## src/rtl/vga_timing_pkg.sv

```systemverilog
// rtl/vga_timing_pkg.sv - shared mode constants, total helper and delay-vector layout
package vga_timing_pkg;

    typedef struct packed {
        int unsigned visible;
        int unsigned front;
        int unsigned sync;
        int unsigned back;
    } vga_axis_t;

    localparam vga_axis_t VGA_640X480_H = '{visible: 640, front: 16, sync: 96, back: 48};
    localparam vga_axis_t VGA_640X480_V = '{visible: 480, front: 10, sync: 2, back: 33};
    localparam int        VGA_640X480_H_POL = 0;
    localparam int        VGA_640X480_V_POL = 0;

    localparam vga_axis_t VGA_800X600_H = '{visible: 800, front: 40, sync: 128, back: 88};
    localparam vga_axis_t VGA_800X600_V = '{visible: 600, front: 1, sync: 4, back: 23};
    localparam int        VGA_800X600_H_POL = 1;
    localparam int        VGA_800X600_V_POL = 1;

    // Bit positions inside the vector carried by the latency-matching delay line
    localparam int DLY_ACTIVE = 0;
    localparam int DLY_VBLANK = 1;
    localparam int DLY_HBLANK = 2;
    localparam int DLY_VSYNC  = 3;
    localparam int DLY_HSYNC  = 4;
    localparam int DLY_W      = 5;

    function automatic int calc_total(input int visible, input int front,
                                      input int sync, input int back);
        return visible + front + sync + back;
    endfunction

endpackage

```

## src/rtl/vga_timing_gen_if.sv

```systemverilog
// rtl/vga_timing_gen_if.sv - renderer/pin-side signal bundle of the timing generator
interface vga_timing_gen_if #(
    parameter int p_CW = 10
);
    logic            i_Ce;
    logic            i_Video;
    logic [p_CW-1:0] o_X;
    logic [p_CW-1:0] o_Y;
    logic            o_Active;
    logic            o_HReset;
    logic            o_VReset;
    logic            o_HSync;
    logic            o_VSync;
    logic            o_HBlank;
    logic            o_VBlank;
    logic            o_Video;

    modport master (
        input  i_Ce, i_Video,
        output o_X, o_Y, o_Active, o_HReset, o_VReset,
        output o_HSync, o_VSync, o_HBlank, o_VBlank, o_Video
    );

    modport slave (
        output i_Ce, i_Video,
        input  o_X, o_Y, o_Active, o_HReset, o_VReset,
        input  o_HSync, o_VSync, o_HBlank, o_VBlank, o_Video
    );
endinterface

```

## src/rtl/vga_delay_line.sv

```systemverilog
// rtl/vga_delay_line.sv - Ce-gated shift register with reset load value
module vga_delay_line #(
    parameter int                 p_WIDTH = 1,
    parameter int                 p_DEPTH = 1,
    parameter logic [p_WIDTH-1:0] p_INIT  = '0
) (
    input  logic               i_Clk,
    input  logic               i_Rst_n,
    input  logic               i_Ce,
    input  logic [p_WIDTH-1:0] i_Data,
    output logic [p_WIDTH-1:0] o_Data
);

    generate
        if (p_DEPTH == 0) begin : g_pass
            logic unused_ctrl;
            assign unused_ctrl = &{1'b0, i_Clk, i_Rst_n, i_Ce};
            assign o_Data      = i_Data;
        end else begin : g_shift
            logic [p_WIDTH-1:0] stage [p_DEPTH];

            always_ff @(posedge i_Clk or negedge i_Rst_n) begin
                if (!i_Rst_n) begin
                    for (int i = 0; i < p_DEPTH; i++) stage[i] <= p_INIT;
                end else if (i_Ce) begin
                    stage[0] <= i_Data;
                    for (int i = 1; i < p_DEPTH; i++) stage[i] <= stage[i-1];
                end
            end

            assign o_Data = stage[p_DEPTH-1];
        end
    endgenerate

endmodule

```

## src/rtl/vga_timing_gen.sv

```systemverilog
// rtl/vga_timing_gen.sv - parametrised VGA raster counters, sync decode and latency matching
module vga_timing_gen
    import vga_timing_pkg::*;
#(
    parameter int p_H_VISIBLE = 640,
    parameter int p_H_FRONT   = 16,
    parameter int p_H_SYNC    = 96,
    parameter int p_H_BACK    = 48,
    parameter int p_V_VISIBLE = 480,
    parameter int p_V_FRONT   = 10,
    parameter int p_V_SYNC    = 2,
    parameter int p_V_BACK    = 33,
    parameter int p_H_POL     = 0,
    parameter int p_V_POL     = 0,
    parameter int p_CW        = 10,
    parameter int p_LATENCY   = 2
) (
    input  logic              i_Clk,
    input  logic              i_Rst_n,
    vga_timing_gen_if.master  bus
);

    localparam int H_TOTAL = calc_total(p_H_VISIBLE, p_H_FRONT, p_H_SYNC, p_H_BACK);
    localparam int V_TOTAL = calc_total(p_V_VISIBLE, p_V_FRONT, p_V_SYNC, p_V_BACK);

    generate
        if (p_H_SYNC < 1 || p_V_SYNC < 1 || p_H_VISIBLE < 1 || p_V_VISIBLE < 1 ||
            p_LATENCY < 0 || p_LATENCY > 7 || p_CW < 1 ||
            H_TOTAL > (1 << p_CW) || V_TOTAL > (1 << p_CW)) begin : g_bad_params
            $error("vga_timing_gen: unsupported parameter combination");
        end
    endgenerate

    // Sync windows use inclusive last positions so a total of exactly 2**p_CW cannot wrap
    localparam logic [p_CW-1:0] H_LAST   = p_CW'(H_TOTAL - 1);
    localparam logic [p_CW-1:0] V_LAST   = p_CW'(V_TOTAL - 1);
    localparam logic [p_CW-1:0] H_VIS    = p_CW'(p_H_VISIBLE);
    localparam logic [p_CW-1:0] V_VIS    = p_CW'(p_V_VISIBLE);
    localparam logic [p_CW-1:0] HS_FIRST = p_CW'(p_H_VISIBLE + p_H_FRONT);
    localparam logic [p_CW-1:0] HS_LAST  = p_CW'(p_H_VISIBLE + p_H_FRONT + p_H_SYNC - 1);
    localparam logic [p_CW-1:0] VS_FIRST = p_CW'(p_V_VISIBLE + p_V_FRONT);
    localparam logic [p_CW-1:0] VS_LAST  = p_CW'(p_V_VISIBLE + p_V_FRONT + p_V_SYNC - 1);
    localparam logic            H_ON     = 1'(p_H_POL);
    localparam logic            V_ON     = 1'(p_V_POL);
    localparam logic [DLY_W-1:0] DLY_IDLE = {~H_ON, ~V_ON, 1'b1, 1'b1, 1'b0};

    logic [p_CW-1:0]  x_q;
    logic [p_CW-1:0]  y_q;
    logic             line_end;
    logic             hs_on;
    logic             vs_on;
    logic             active;
    logic [DLY_W-1:0] raw_vec;
    logic [DLY_W-1:0] dly_vec;

    assign line_end = (x_q == H_LAST);

    always_ff @(posedge i_Clk or negedge i_Rst_n) begin
        if (!i_Rst_n) begin
            x_q <= '0;
            y_q <= '0;
        end else if (bus.i_Ce) begin
            if (line_end) begin
                x_q <= '0;
                y_q <= (y_q == V_LAST) ? '0 : y_q + 1'b1;
            end else begin
                x_q <= x_q + 1'b1;
            end
        end
    end

    assign hs_on  = (x_q >= HS_FIRST) && (x_q <= HS_LAST);
    assign vs_on  = (y_q >= VS_FIRST) && (y_q <= VS_LAST);
    assign active = (x_q < H_VIS) && (y_q < V_VIS);

    always_comb begin
        raw_vec             = '0;
        raw_vec[DLY_HSYNC]  = hs_on ? H_ON : ~H_ON;
        raw_vec[DLY_VSYNC]  = vs_on ? V_ON : ~V_ON;
        raw_vec[DLY_HBLANK] = (x_q >= H_VIS);
        raw_vec[DLY_VBLANK] = (y_q >= V_VIS);
        raw_vec[DLY_ACTIVE] = active;
    end

    vga_delay_line #(
        .p_WIDTH (DLY_W),
        .p_DEPTH (p_LATENCY),
        .p_INIT  (DLY_IDLE)
    ) u_delay (
        .i_Clk   (i_Clk),
        .i_Rst_n (i_Rst_n),
        .i_Ce    (bus.i_Ce),
        .i_Data  (raw_vec),
        .o_Data  (dly_vec)
    );

    assign bus.o_X      = x_q;
    assign bus.o_Y      = y_q;
    assign bus.o_Active = active;
    assign bus.o_HReset = line_end;
    assign bus.o_VReset = line_end && (y_q == V_LAST);
    assign bus.o_HSync  = dly_vec[DLY_HSYNC];
    assign bus.o_VSync  = dly_vec[DLY_VSYNC];
    assign bus.o_HBlank = dly_vec[DLY_HBLANK];
    assign bus.o_VBlank = dly_vec[DLY_VBLANK];
    assign bus.o_Video  = dly_vec[DLY_ACTIVE] & bus.i_Video;

endmodule

```

## src/flat_wrapper.sv

```systemverilog
// flat-port wrapper written by rule: the top's interface ports become plain ports
module vga_timing_gen_flat import vga_timing_pkg::*;
#(
    parameter int p_H_VISIBLE = 640,
    parameter int p_H_FRONT   = 16,
    parameter int p_H_SYNC    = 96,
    parameter int p_H_BACK    = 48,
    parameter int p_V_VISIBLE = 480,
    parameter int p_V_FRONT   = 10,
    parameter int p_V_SYNC    = 2,
    parameter int p_V_BACK    = 33,
    parameter int p_H_POL     = 0,
    parameter int p_V_POL     = 0,
    parameter int p_CW        = 10,
    parameter int p_LATENCY   = 2
)
  (i_Clk, i_Rst_n, bus_i_Ce, bus_i_Video, bus_o_X, bus_o_Y, bus_o_Active, bus_o_HReset, bus_o_VReset, bus_o_HSync, bus_o_VSync, bus_o_HBlank, bus_o_VBlank, bus_o_Video);
  vga_timing_gen_if #(.p_CW(p_CW)) bus_i ();
  input  logic i_Clk;
  input  logic i_Rst_n;
  input wire logic [$bits(bus_i.i_Ce)-1:0] bus_i_Ce;
  input wire logic [$bits(bus_i.i_Video)-1:0] bus_i_Video;
  output wire logic [$bits(bus_i.o_X)-1:0] bus_o_X;
  output wire logic [$bits(bus_i.o_Y)-1:0] bus_o_Y;
  output wire logic [$bits(bus_i.o_Active)-1:0] bus_o_Active;
  output wire logic [$bits(bus_i.o_HReset)-1:0] bus_o_HReset;
  output wire logic [$bits(bus_i.o_VReset)-1:0] bus_o_VReset;
  output wire logic [$bits(bus_i.o_HSync)-1:0] bus_o_HSync;
  output wire logic [$bits(bus_i.o_VSync)-1:0] bus_o_VSync;
  output wire logic [$bits(bus_i.o_HBlank)-1:0] bus_o_HBlank;
  output wire logic [$bits(bus_i.o_VBlank)-1:0] bus_o_VBlank;
  output wire logic [$bits(bus_i.o_Video)-1:0] bus_o_Video;
  assign bus_i.i_Ce = bus_i_Ce;
  assign bus_i.i_Video = bus_i_Video;
  assign bus_o_X = bus_i.o_X;
  assign bus_o_Y = bus_i.o_Y;
  assign bus_o_Active = bus_i.o_Active;
  assign bus_o_HReset = bus_i.o_HReset;
  assign bus_o_VReset = bus_i.o_VReset;
  assign bus_o_HSync = bus_i.o_HSync;
  assign bus_o_VSync = bus_i.o_VSync;
  assign bus_o_HBlank = bus_i.o_HBlank;
  assign bus_o_VBlank = bus_i.o_VBlank;
  assign bus_o_Video = bus_i.o_Video;
  vga_timing_gen #(.p_H_VISIBLE(p_H_VISIBLE), .p_H_FRONT(p_H_FRONT), .p_H_SYNC(p_H_SYNC), .p_H_BACK(p_H_BACK), .p_V_VISIBLE(p_V_VISIBLE), .p_V_FRONT(p_V_FRONT), .p_V_SYNC(p_V_SYNC), .p_V_BACK(p_V_BACK), .p_H_POL(p_H_POL), .p_V_POL(p_V_POL), .p_CW(p_CW), .p_LATENCY(p_LATENCY)) u_core (.i_Clk(i_Clk), .i_Rst_n(i_Rst_n), .bus(bus_i));
endmodule
```

## config.mk

```make
export PLATFORM = asap7
export DESIGN_NAME = vga_timing_gen_flat
export DESIGN_NICKNAME = d
export VERILOG_FILES = /design/src/rtl/vga_timing_pkg.sv /design/src/rtl/vga_timing_gen_if.sv /design/src/rtl/vga_delay_line.sv /design/src/rtl/vga_timing_gen.sv /design/src/flat_wrapper.sv
export SDC_FILE = /design/constraint.sdc
export NUM_CORES = 1
export LEC_CHECK = 0
export BUFFER_PORTS_ARGS = -buffer_cell BUFx2_ASAP7_75t_R
export CORE_MARGIN = 2
export CORE_UTILIZATION = 60
export CORNER = TC
export DETAILED_ROUTE_END_ITERATION = 12
export PLACE_DENSITY = 0.87
export SETUP_SLACK_MARGIN = 40.0
export SLEW_MARGIN = 20
export SYNTH_ARGS = -nofsm -noshare
export SYNTH_HDL_FRONTEND = slang
export SYNTH_SLANG_ARGS = --single-unit
```

## constraint.sdc

```tcl
# times in ps, capacitances in fF
create_clock -name i_Clk -period 930 [get_ports i_Clk]
set_input_delay 93 -clock i_Clk [delete_from_list [all_inputs] [get_ports i_Clk]]
set_output_delay 93 -clock i_Clk [all_outputs]
set_load 3 [all_outputs]
```

==> results of run 1 <==
per-layer routing:
| layer | vias up | track usage, % |
|---|---|---|
| M7 | - | 0 |
| M1 | 574 | - |
| M5 | 0 | 2.027 |
| M4 | 24 | 2.454 |
| M6 | 0 | 0 |
| M2 | 850 | 10.96 |
| M3 | 118 | 11.48 |
worst max path at each step:
stage / slack, ps / start / to / cells past startpoint
finish: 525 / u_core.bus.o_X[0] / bus_o_VReset / 5
global route: 515 / u_core.bus.o_X[0] / bus_o_VReset / 5
CTS: 524 / u_core.bus.o_X[0] / bus_o_VReset / 5
detailed placement: 538 / bus_i_Ce / u_core.bus.o_Y[8] / 6
global placement: 546 / bus_i_Ce / u_core.bus.o_Y[8] / 6
floorplan: 602 / u_core.bus.o_X[0] / bus_o_VReset / 4
final cells by class:
type	instances	share of cell area [%]
clock inverters	1	0.2661
multi-input cells	85	33.10
flip-flops and latches	30	41.51
clock buffers	7	2.821
repair buffers	31	8.249
inverters	30	4.790
tie cells	30	4.790
well taps	42	4.470
power breakdown:
part           switching, W  internal (W)  total [W]
Sequential       0.00000932     0.0000448  0.0000541
Combinational     0.0000249     0.0000207  0.0000456
Clock             0.0000139     0.0000148  0.0000287
flip-flops by register name (all words and copies together), names as in the netlist:
name                          flops
u_core.bus.o_X                   10
u_core.bus.o_Y                   10
u_core.u_delay.g_shift.stage      5
u_core.u_delay.o_Data             5
kinds of logic (layout without fill, tap and decap cells):
| group | Yosys count | after routing | share of synthesized area, % |
|---|---|---|---|
| other | 1 | 30 | 0.1987 |
| flip-flops | 30 | 30 | 51.66 |
| AO/OA/AOI/OAI | 19 | 19 | 9.272 |
| buffers and inverters | 33 | 69 | 6.954 |
| AND/OR/NAND/NOR | 53 | 53 | 22.32 |
| XOR/XNOR | 13 | 13 | 9.603 |
cell usage in the layout, fill, tap and decap left out, drive strengths merged:
| cell type | instances |
|---|---|
| INV | 31 |
| OR3 | 10 |
| OR2 | 6 |
| AO32 | 2 |
| AND4 | 4 |
| NOR2 | 4 |
| NAND2 | 9 |
| AOI21 | 2 |
| AND2 | 5 |
| OA21 | 6 |
| XNOR2 | 13 |
| BUF | 38 |
| DFFASRHQN | 30 |
| AND3 | 5 |
| TIEHI | 30 |
| AND5 | 1 |
| OAI21 | 6 |
| OR4 | 8 |
| AO21 | 3 |
| OR5 | 1 |
worst max-delay path: stages, from the launching register on:
cell,delay [ps]
DFFASRHQNx1,77
OR4x1,57
OR5x2,66
INVx1,16
AND2x2,21
BUFx2,22
metrics by stage:
| step | utilization [%] | instances | hold WS, ps | worst slack (ps) |
|---|---|---|---|---|
| after detailed placement | 78.12 | 248 | 63.62 | 537.8 |
| after floorplan | - | 178 | 58.37 | 602.3 |
| after global placement | 78.12 | 248 | 60.27 | 545.8 |
| final | 80.61 | 256 | 59.98 | 524.7 |
| after CTS | 80.61 | 256 | 61.07 | 524.2 |
| after global routing | 80.61 | 256 | 60.69 | 514.6 |
==> flow_metrics.env, run 1 <==
export IMPL_status="finished, final reports clean"
export IMPL_fill_cells=153
export IMPL_synthCells=149
export IMPL_wl_m2_um=140
export IMPL_routed_top_layer="M5"
export IMPL_drt_iter0_drc=45
export IMPL_vias_per_cell=6.117
export IMPL_grt_start_max_net_pins=31
export IMPL_power_total_w=0.0001284
export IMPL_finalWeightedCongestion=0.5238
export IMPL_ys_top_cells_by_area="DFFASRHQNx1 (52%), XNOR2x2 (8.0%), INVx1 (6.0%), OR3x1 (4.0%), NAND2x1 (3.6%)"
export IMPL_cts_setup_buffers=0
export IMPL_via_count=1566
export IMPL_io_pins=32
export IMPL_maxCapViolCount=0
export IMPL_drtAntennaViolNets=0
export IMPL_cellPowerDensity_mw_per_mm2=4688
export IMPL_worstRegToRegCells=5
export IMPL_syn_area_um2=22.02
export IMPL_critPathKind="register to output pin"
export IMPL_fmax_mhz=2468
export IMPL_diodes=0
export IMPL_reg2reg_to="u_core.bus.o_Y[8]"
export IMPL_critPathArrivalTime_ps=312
export IMPL_synth_top_area_cell="DFFASRHQNx1"
export IMPL_die_area_um2=101.1
export IMPL_fp_dieW_um=10.06
export IMPL_clk_pin_slew_ps=31
export IMPL_synth_seq_area_share_pct=51.66
export IMPL_cts_htree_levels=2
export IMPL_setup_tns_final_ps=0
export IMPL_wl_m3_um=227
export IMPL_rr_startpoint="u_core.bus.o_X[0]"
export IMPL_start_util_pct=64.78
export IMPL_areaGrowthSynthToFinish_pct=24.44
export IMPL_drc=0
export IMPL_layout_drive_gt1_share_pct=32.71
export IMPL_relSlewSlack_pct=55.46
export IMPL_dr_pass1_iters=4
export IMPL_clock_sinks=30
export IMPL_syn_avg_cell_area_um2=0.1478
export IMPL_ys_ff_latch=30
export IMPL_yosys_area_top_type_share_pct=51.66
export IMPL_fin_area_um2=27.40
export IMPL_slew_violations=0
export IMPL_synthDistinctLibCells=22
export IMPL_coreArea_um2=33.99
export IMPL_setup_viol=0
export IMPL_rows=21
export IMPL_hold_buffers=0
export IMPL_hold_violations=0
export IMPL_grt_use_total_pct=5.515
export IMPL_clock_path_buffers=2
export IMPL_rsz0062_at_grt="no"
export IMPL_routed_wl_um=438
export IMPL_dp_hpwl_um=341.8
export IMPL_tightestPinTransition_ps=142.5
export IMPL_fin_nets=217
export IMPL_ys_flop_type="DFFASRHQNx1"
export IMPL_finClkSkew_ps=5.050
export IMPL_die_h_um=10.06
export IMPL_routedWlPerCell_um=1.711
export IMPL_dpl_cell_area_um2=26.55
export IMPL_grt_pass1_vias=1448
export IMPL_worstPathRequired_ps=837
export IMPL_seqCellArea_um2=11.37
export IMPL_hp_class="input port to async pin"
export IMPL_setup_worst_path_end_class="output pin"
export IMPL_fin_crit_sh_pct=43.58
export IMPL_cts_root_buf="BUFx2"
export IMPL_grt_remaining_overflow=0
export IMPL_cp_start_kind="register"
export IMPL_cts_tree="done"
export IMPL_port_buffer_count=31
export IMPL_cts_resized=0
export IMPL_p_leak_nw=17.57
export IMPL_cts_made_buffers=5
export IMPL_synth_async_reset_ratio_pct=100.0
export IMPL_crit_path_max_fanout=5
export IMPL_m4_length_um=54
export IMPL_multiInputGateArea_um2=9.069
export IMPL_clk_latency_ps=52
export IMPL_synthTopCellsByCount="DFFASRHQNx1 (30), INVx1 (30), XNOR2x2 (11)"
export IMPL_reg2reg_slack_ps=589
export IMPL_yosys_warnings=1
export IMPL_grt_pass1_wl_um=707
export IMPL_vdd_drop_max_mv=2.144
export IMPL_period_minus_slack_ps=405.3
Note: power is estimated with default switching activity, not from simulation.
==> run 2: changes to the inputs <==
--- a/config.mk
+++ b/config.mk
@@ -7,10 +7,10 @@
 export LEC_CHECK = 0
 export BUFFER_PORTS_ARGS = -buffer_cell BUFx2_ASAP7_75t_R
 export CORE_MARGIN = 2
-export CORE_UTILIZATION = 60
+export CORE_UTILIZATION = 50
 export CORNER = TC
 export DETAILED_ROUTE_END_ITERATION = 12
-export PLACE_DENSITY = 0.87
+export PLACE_DENSITY = 0.78
 export SETUP_SLACK_MARGIN = 40.0
 export SLEW_MARGIN = 20
 export SYNTH_ARGS = -nofsm -noshare
==> constraint.sdc (replaced) <==
# times in ps, capacitances in fF
create_clock -name i_Clk -period 350 [get_ports i_Clk]
set_input_delay 35 -clock i_Clk [delete_from_list [all_inputs] [get_ports i_Clk]]
set_output_delay 35 -clock i_Clk [all_outputs]
set_load 3 [all_outputs]
==> flow_metrics.env, run 2 (synthesized netlist as in run 1, its figures left out) <==
export IMPL_cts_htree_levels=2
export IMPL_grt_remaining_overflow=0
export IMPL_path_cells="OR4x1 -> OR5x2 -> OR4x2 -> BUFx3 -> OAI21x1 -> AND3x1"
export IMPL_relSlewSlack_pct=53.97
export IMPL_placed_cells=256
export IMPL_status="finished, final reports clean"
export IMPL_clk_latency_ps=49
export IMPL_setup_tns_final_ps=0
export IMPL_routed_wl_um=440
export IMPL_cts_tree="done"
export IMPL_vias_per_cell=5.944
export IMPL_critPathKind="register to register"
export IMPL_dp_hpwl_um=340.7
export IMPL_final_cell_mix="BUFx2 (37), DFFASRHQNx1 (30), TIEHIx1 (30)"
export IMPL_fmax_mhz=3218
export IMPL_period_minus_slack_ps=310.8
export IMPL_cpPeakStageDelay_ps=66
export IMPL_grt_start_max_net_pins=31
export IMPL_routedWlPerCell_um=1.630
export IMPL_cp_start_kind="register"
export IMPL_hp_class="input port to async pin"
export IMPL_grt_pass1_wl_um=708
export IMPL_slowest_stage="OR5x2"
export IMPL_worstPathRequired_ps=382
export IMPL_dr_pass1_iters=2
export IMPL_final_common_cell="BUFx2"
export IMPL_fill_cells=207
export IMPL_cts_made_buffers=5
export IMPL_fin_nets=228
export IMPL_drtAntennaViolNets=0
export IMPL_rows=23
export IMPL_drt_iter0_drc=22
export IMPL_layout_drive_gt1_share_pct=36.16
export IMPL_setup_worst_path_end_class="register"
export IMPL_clock_sinks=30
export IMPL_tightestPinTransition_ps=147.3
export IMPL_stdcell_count=270
export IMPL_via_count=1605
export IMPL_finalWeightedCongestion=0.5366
export IMPL_clk_pin_slew_ps=26
export IMPL_p_leak_nw=18.88
export IMPL_start_util_pct=54.26
export IMPL_rsz0062_at_grt="yes"
export IMPL_path_buf_inv=1
export IMPL_drc=0
export IMPL_crit_family="simple AND/OR/NAND/NOR gates"
export IMPL_fin_crit_sh_pct=88.80
export IMPL_io_pins=32
export IMPL_finClkSkew_ps=3.666
export IMPL_die_area_um2=113.1
export IMPL_setup_viol=0
export IMPL_port_buffer_count=31
export IMPL_hold_buffers=0
export IMPL_clock_path_buffers=2
export IMPL_hold_violations=0
export IMPL_cts_root_buf="BUFx2"
export IMPL_fp_dieW_um=10.64
export IMPL_critPathArrivalTime_ps=343
export IMPL_die_h_um=10.64
export IMPL_crit_path_max_fanout=6
export IMPL_cellPowerDensity_mw_per_mm2=11760
export IMPL_vdd_drop_max_mv=5.539
export IMPL_grt_use_total_pct=4.881
export IMPL_areaGrowthSynthToFinish_pct=28.21
export IMPL_diodes=0
export IMPL_maxCapViolCount=0
export IMPL_slew_violations=0
export IMPL_grt_pass1_vias=1480
export IMPL_coreArea_um2=40.58
run 2: cell types whose count changed in the layout (fill, tap and decap cells not counted):
cell / change
BUFx10: -2
BUFx2: +1
BUFx3: +11
BUFx6f: +1
INVx1: -1
INVx2: +1
INVx3: -1
run 2: timing repair:
action,CTS,global route
cloned,0,0
pin swaps,4,5
endpoints found under the setup margin,5,5
setup buffers,6,1
resized for setup,3,0
run 2: worst paths after layout:
check,to,start,slack [ps],cells past startpoint
max,u_core.bus.o_Y[9],u_core.bus.o_X[2],39,6
min,u_core.u_delay.g_shift.stage[5],i_Rst_n,3,1
max reg2reg,u_core.bus.o_Y[9],u_core.bus.o_X[2],39,6
min reg2reg,u_core.u_delay.g_shift.stage[6],u_core.u_delay.g_shift.stage[6],60,1
max in group asynchronous,u_core.u_delay.g_shift.stage[9],i_Rst_n,273,1
min in group i_Clk,u_core.u_delay.g_shift.stage[7],bus_i_Ce,33,4
run 2: through the flow:
stage / utilization [%] / setup slack (ps) / hold slack (ps) / power, W / area (µm²)
finish: 69.57 / 39.22 / 2.956 / 0.0003318 / 28.23
global route: 69.57 / 32.50 / 6.264 / 0.0003433 / 28.23
CTS: 69.35 / 36.56 / 6.927 / 0.0003307 / 28.14
detailed placement: 66.58 / 22.77 / 60.50 / 0.0002744 / 27.02
global placement: 66.58 / 29.27 / 60.41 / 0.0002707 / 27.02
floorplan: - / 27.09 / 8.332 / 0.0002325 / 23.28
run 2: power by group:
group,total (W),internal [W],switching (W),leakage (nW)
Combinational,0.000142,0.0000669,0.0000747,12.9
Sequential,0.000139,0.000119,0.0000198,5.47
Clock,0.0000513,0.0000201,0.0000312,0.477
run 2: layout make-up:
type / instances / area (µm²) / share of cell area, %
repair buffers: 42 / 3.295 / 11.67
multi-input cells: 85 / 9.069 / 32.13
well taps: 46 / 1.341 / 4.752
clock buffers: 7 / 0.5103 / 1.808
tie cells: 30 / 1.312 / 4.649
inverters: 30 / 1.327 / 4.700
flip-flops and latches: 30 / 11.37 / 40.29
run 2: per-layer routing:
metal / global-route usage [%] / up-vias / routed length, µm / share of wire [%]
M3: 9.708 / 123 / 223 / 51
M1: - / 596 / - / -
M6: 0 / 0 / 0 / 0
M4: 2.577 / 22 / 58 / 13
M7: 0 / - / 0 / 0
M2: 10.32 / 864 / 145 / 33
M5: 1.214 / 0 / 12 / 2.7
==> run 3: changes to the inputs <==
--- a/config.mk
+++ b/config.mk
@@ -11,6 +11,7 @@
 export CORNER = TC
 export DETAILED_ROUTE_END_ITERATION = 12
 export PLACE_DENSITY = 0.78
+export RECOVER_POWER = 100
 export SETUP_SLACK_MARGIN = 40.0
 export SLEW_MARGIN = 20
 export SYNTH_ARGS = -nofsm -noshare
==> flow_metrics.env, run 3 (synthesized netlist as in run 1, its figures left out) <==
export IMPL_dp_hpwl_um=340.7
export IMPL_pwr_share_comb_pct=42.0
export IMPL_layout_setup_ws_ps=33.59
export IMPL_grt_pass1_vias=1480
export IMPL_p_int_w=0.0002026
export IMPL_grt_remaining_overflow=0
export IMPL_grt_pass1_wl_um=708
export IMPL_slew_violations=0
export IMPL_critPathKind="register to output pin"
export IMPL_cellPowerDensity_mw_per_mm2=11710
export IMPL_fill_cells=213
export IMPL_areaGrowthSynthToFinish_pct=27.22
export IMPL_worstRegToRegCells=6
export IMPL_fin_nets=228
export IMPL_cts_htree_levels=2
export IMPL_slowest_stage="OR5x2"
export IMPL_power_switching_w=0.0001254
export IMPL_fp_dieW_um=10.64
export IMPL_clk_latency_ps=49
export IMPL_clk_pin_slew_ps=26
export IMPL_die_area_um2=113.1
export IMPL_vias_per_cell=5.930
export IMPL_diodes=0
export IMPL_p_sw_share_pct=38.23
export IMPL_via_count=1601
export IMPL_layout_drive_gt1_share_pct=35.71
export IMPL_worstPathRequired_ps=315
export IMPL_hold_violations=0
export IMPL_setup_tns_final_ps=0
export IMPL_reg2reg_slack_ps=42
export IMPL_fin_crit_sh_pct=90.40
export IMPL_coreArea_um2=40.58
export IMPL_clkPwrFrac_pct=15.7
export IMPL_cts_made_buffers=5
export IMPL_clock_sinks=30
export IMPL_path_cells="OR4x1 -> OR5x2 -> INVx1 -> AND2x2 -> BUFx2"
export IMPL_cpPeakStageDelay_ps=64
export IMPL_status="finished, final reports clean"
export IMPL_vdd_drop_max_mv=5.455
export IMPL_port_buffer_count=31
export IMPL_die_h_um=10.64
export IMPL_grt_use_total_pct=4.881
export IMPL_finClkSkew_ps=3.565
export IMPL_clock_path_buffers=2
export IMPL_hold_buffers=0
export IMPL_drc=0
export IMPL_finalWeightedCongestion=0.5366
export IMPL_dr_pass1_iters=2
export IMPL_fmax_mhz=3160
export IMPL_io_pins=32
export IMPL_drtAntennaViolNets=0
export IMPL_final_cell_mix="BUFx2 (47), INVx1 (30), DFFASRHQNx1 (30), TIEHIx1 (30), XNOR2x2 (11)"
export IMPL_routed_wl_um=441
export IMPL_dpl_worst_slack_ps=22.77
export IMPL_crit_path_max_fanout=5
export IMPL_routedWlPerCell_um=1.633
export IMPL_final_common_cell="BUFx2"
export IMPL_hp_class="input port to async pin"
export IMPL_relSlewSlack_pct=54.44
export IMPL_period_minus_slack_ps=316.4
export IMPL_cp_start_kind="register"
export IMPL_p_leak_nw=18.12
export IMPL_grt_start_max_net_pins=31
export IMPL_setup_worst_path_end_class="output pin"
export IMPL_rsz0062_at_grt="yes"
export IMPL_maxCapViolCount=0
export IMPL_rows=23
export IMPL_cts_tree="done"
export IMPL_drt_iter0_drc=18
export IMPL_final_util_pct=69.03
export IMPL_setup_viol=0
export IMPL_start_util_pct=54.26
export IMPL_cts_root_buf="BUFx2"
export IMPL_critPathArrivalTime_ps=281
export IMPL_tightestPinTransition_ps=145.8
export IMPL_pwr_share_seq_pct=42.3
[run 3: final timing paths]
| check | to | startpoint |
|---|---|---|
| min reg2reg | u_core.u_delay.g_shift.stage[6] | u_core.u_delay.g_shift.stage[6] |
| max in group asynchronous | u_core.u_delay.g_shift.stage[9] | i_Rst_n |
| max reg2reg | u_core.bus.o_Y[9] | u_core.bus.o_X[1] |
| max | bus_o_VReset | u_core.bus.o_X[1] |
| min in group i_Clk | u_core.u_delay.g_shift.stage[7] | bus_i_Ce |
| min | u_core.u_delay.g_shift.stage[5] | i_Rst_n |
[run 3: metal layers]
layer | routed length (µm) | GRT usage [%]
M2 | 150 | 10.32
M3 | 222 | 9.708
M4 | 55 | 2.577
M5 | 12 | 1.214
M6 | 0 | 0
M7 | 0 | 0
[run 3: cell type report]
class	instances	area (µm²)	share of cell area (%)
tie cells	30	1.312	4.685
clock buffers	7	0.5103	1.822
inverters	30	1.312	4.685
repair buffers	42	3.091	11.04
well taps	46	1.341	4.789
multi-input cells	85	9.069	32.38
flip-flops and latches	30	11.37	40.60
[run 3: metrics by stage]
step                      total power, W  hold slack [ps]  area (µm²)  instances
after floorplan                0.0002325            8.332       23.28        178
after global placement         0.0002707            60.41       27.02        256
after detailed placement       0.0002744            60.50       27.02        256
after CTS                      0.0003307            6.927       28.14        269
after global routing           0.0003393            6.264       28.01        270
final                          0.0003280            2.648       28.01        270
[run 3: worst max-delay path: cells and delay by family, from the launching register on]
family	cells	cell delay (ps)
buffers and inverters	2	39
flip-flops	1	63
AND/OR/NAND/NOR	3	130
[run 3: power groups by stage]
stage               combinational, W  sequential [W]  clock [W]
floorplan                  0.0000903        0.000142          0
global placement            0.000129        0.000141          0
detailed placement          0.000132        0.000143          0
CTS                         0.000140        0.000139  0.0000520
global route                0.000145        0.000140  0.0000544
finish                      0.000138        0.000139  0.0000515
[run 3: what timing repair did]
item | in CTS | in global routing
cloned | 0 | 0
endpoints found under the hold margin | 0 | 0
resized for setup | 3 | 0
setup endpoints to repair | 5 | 5
setup buffers | 6 | 1
pin swaps | 4 | 5
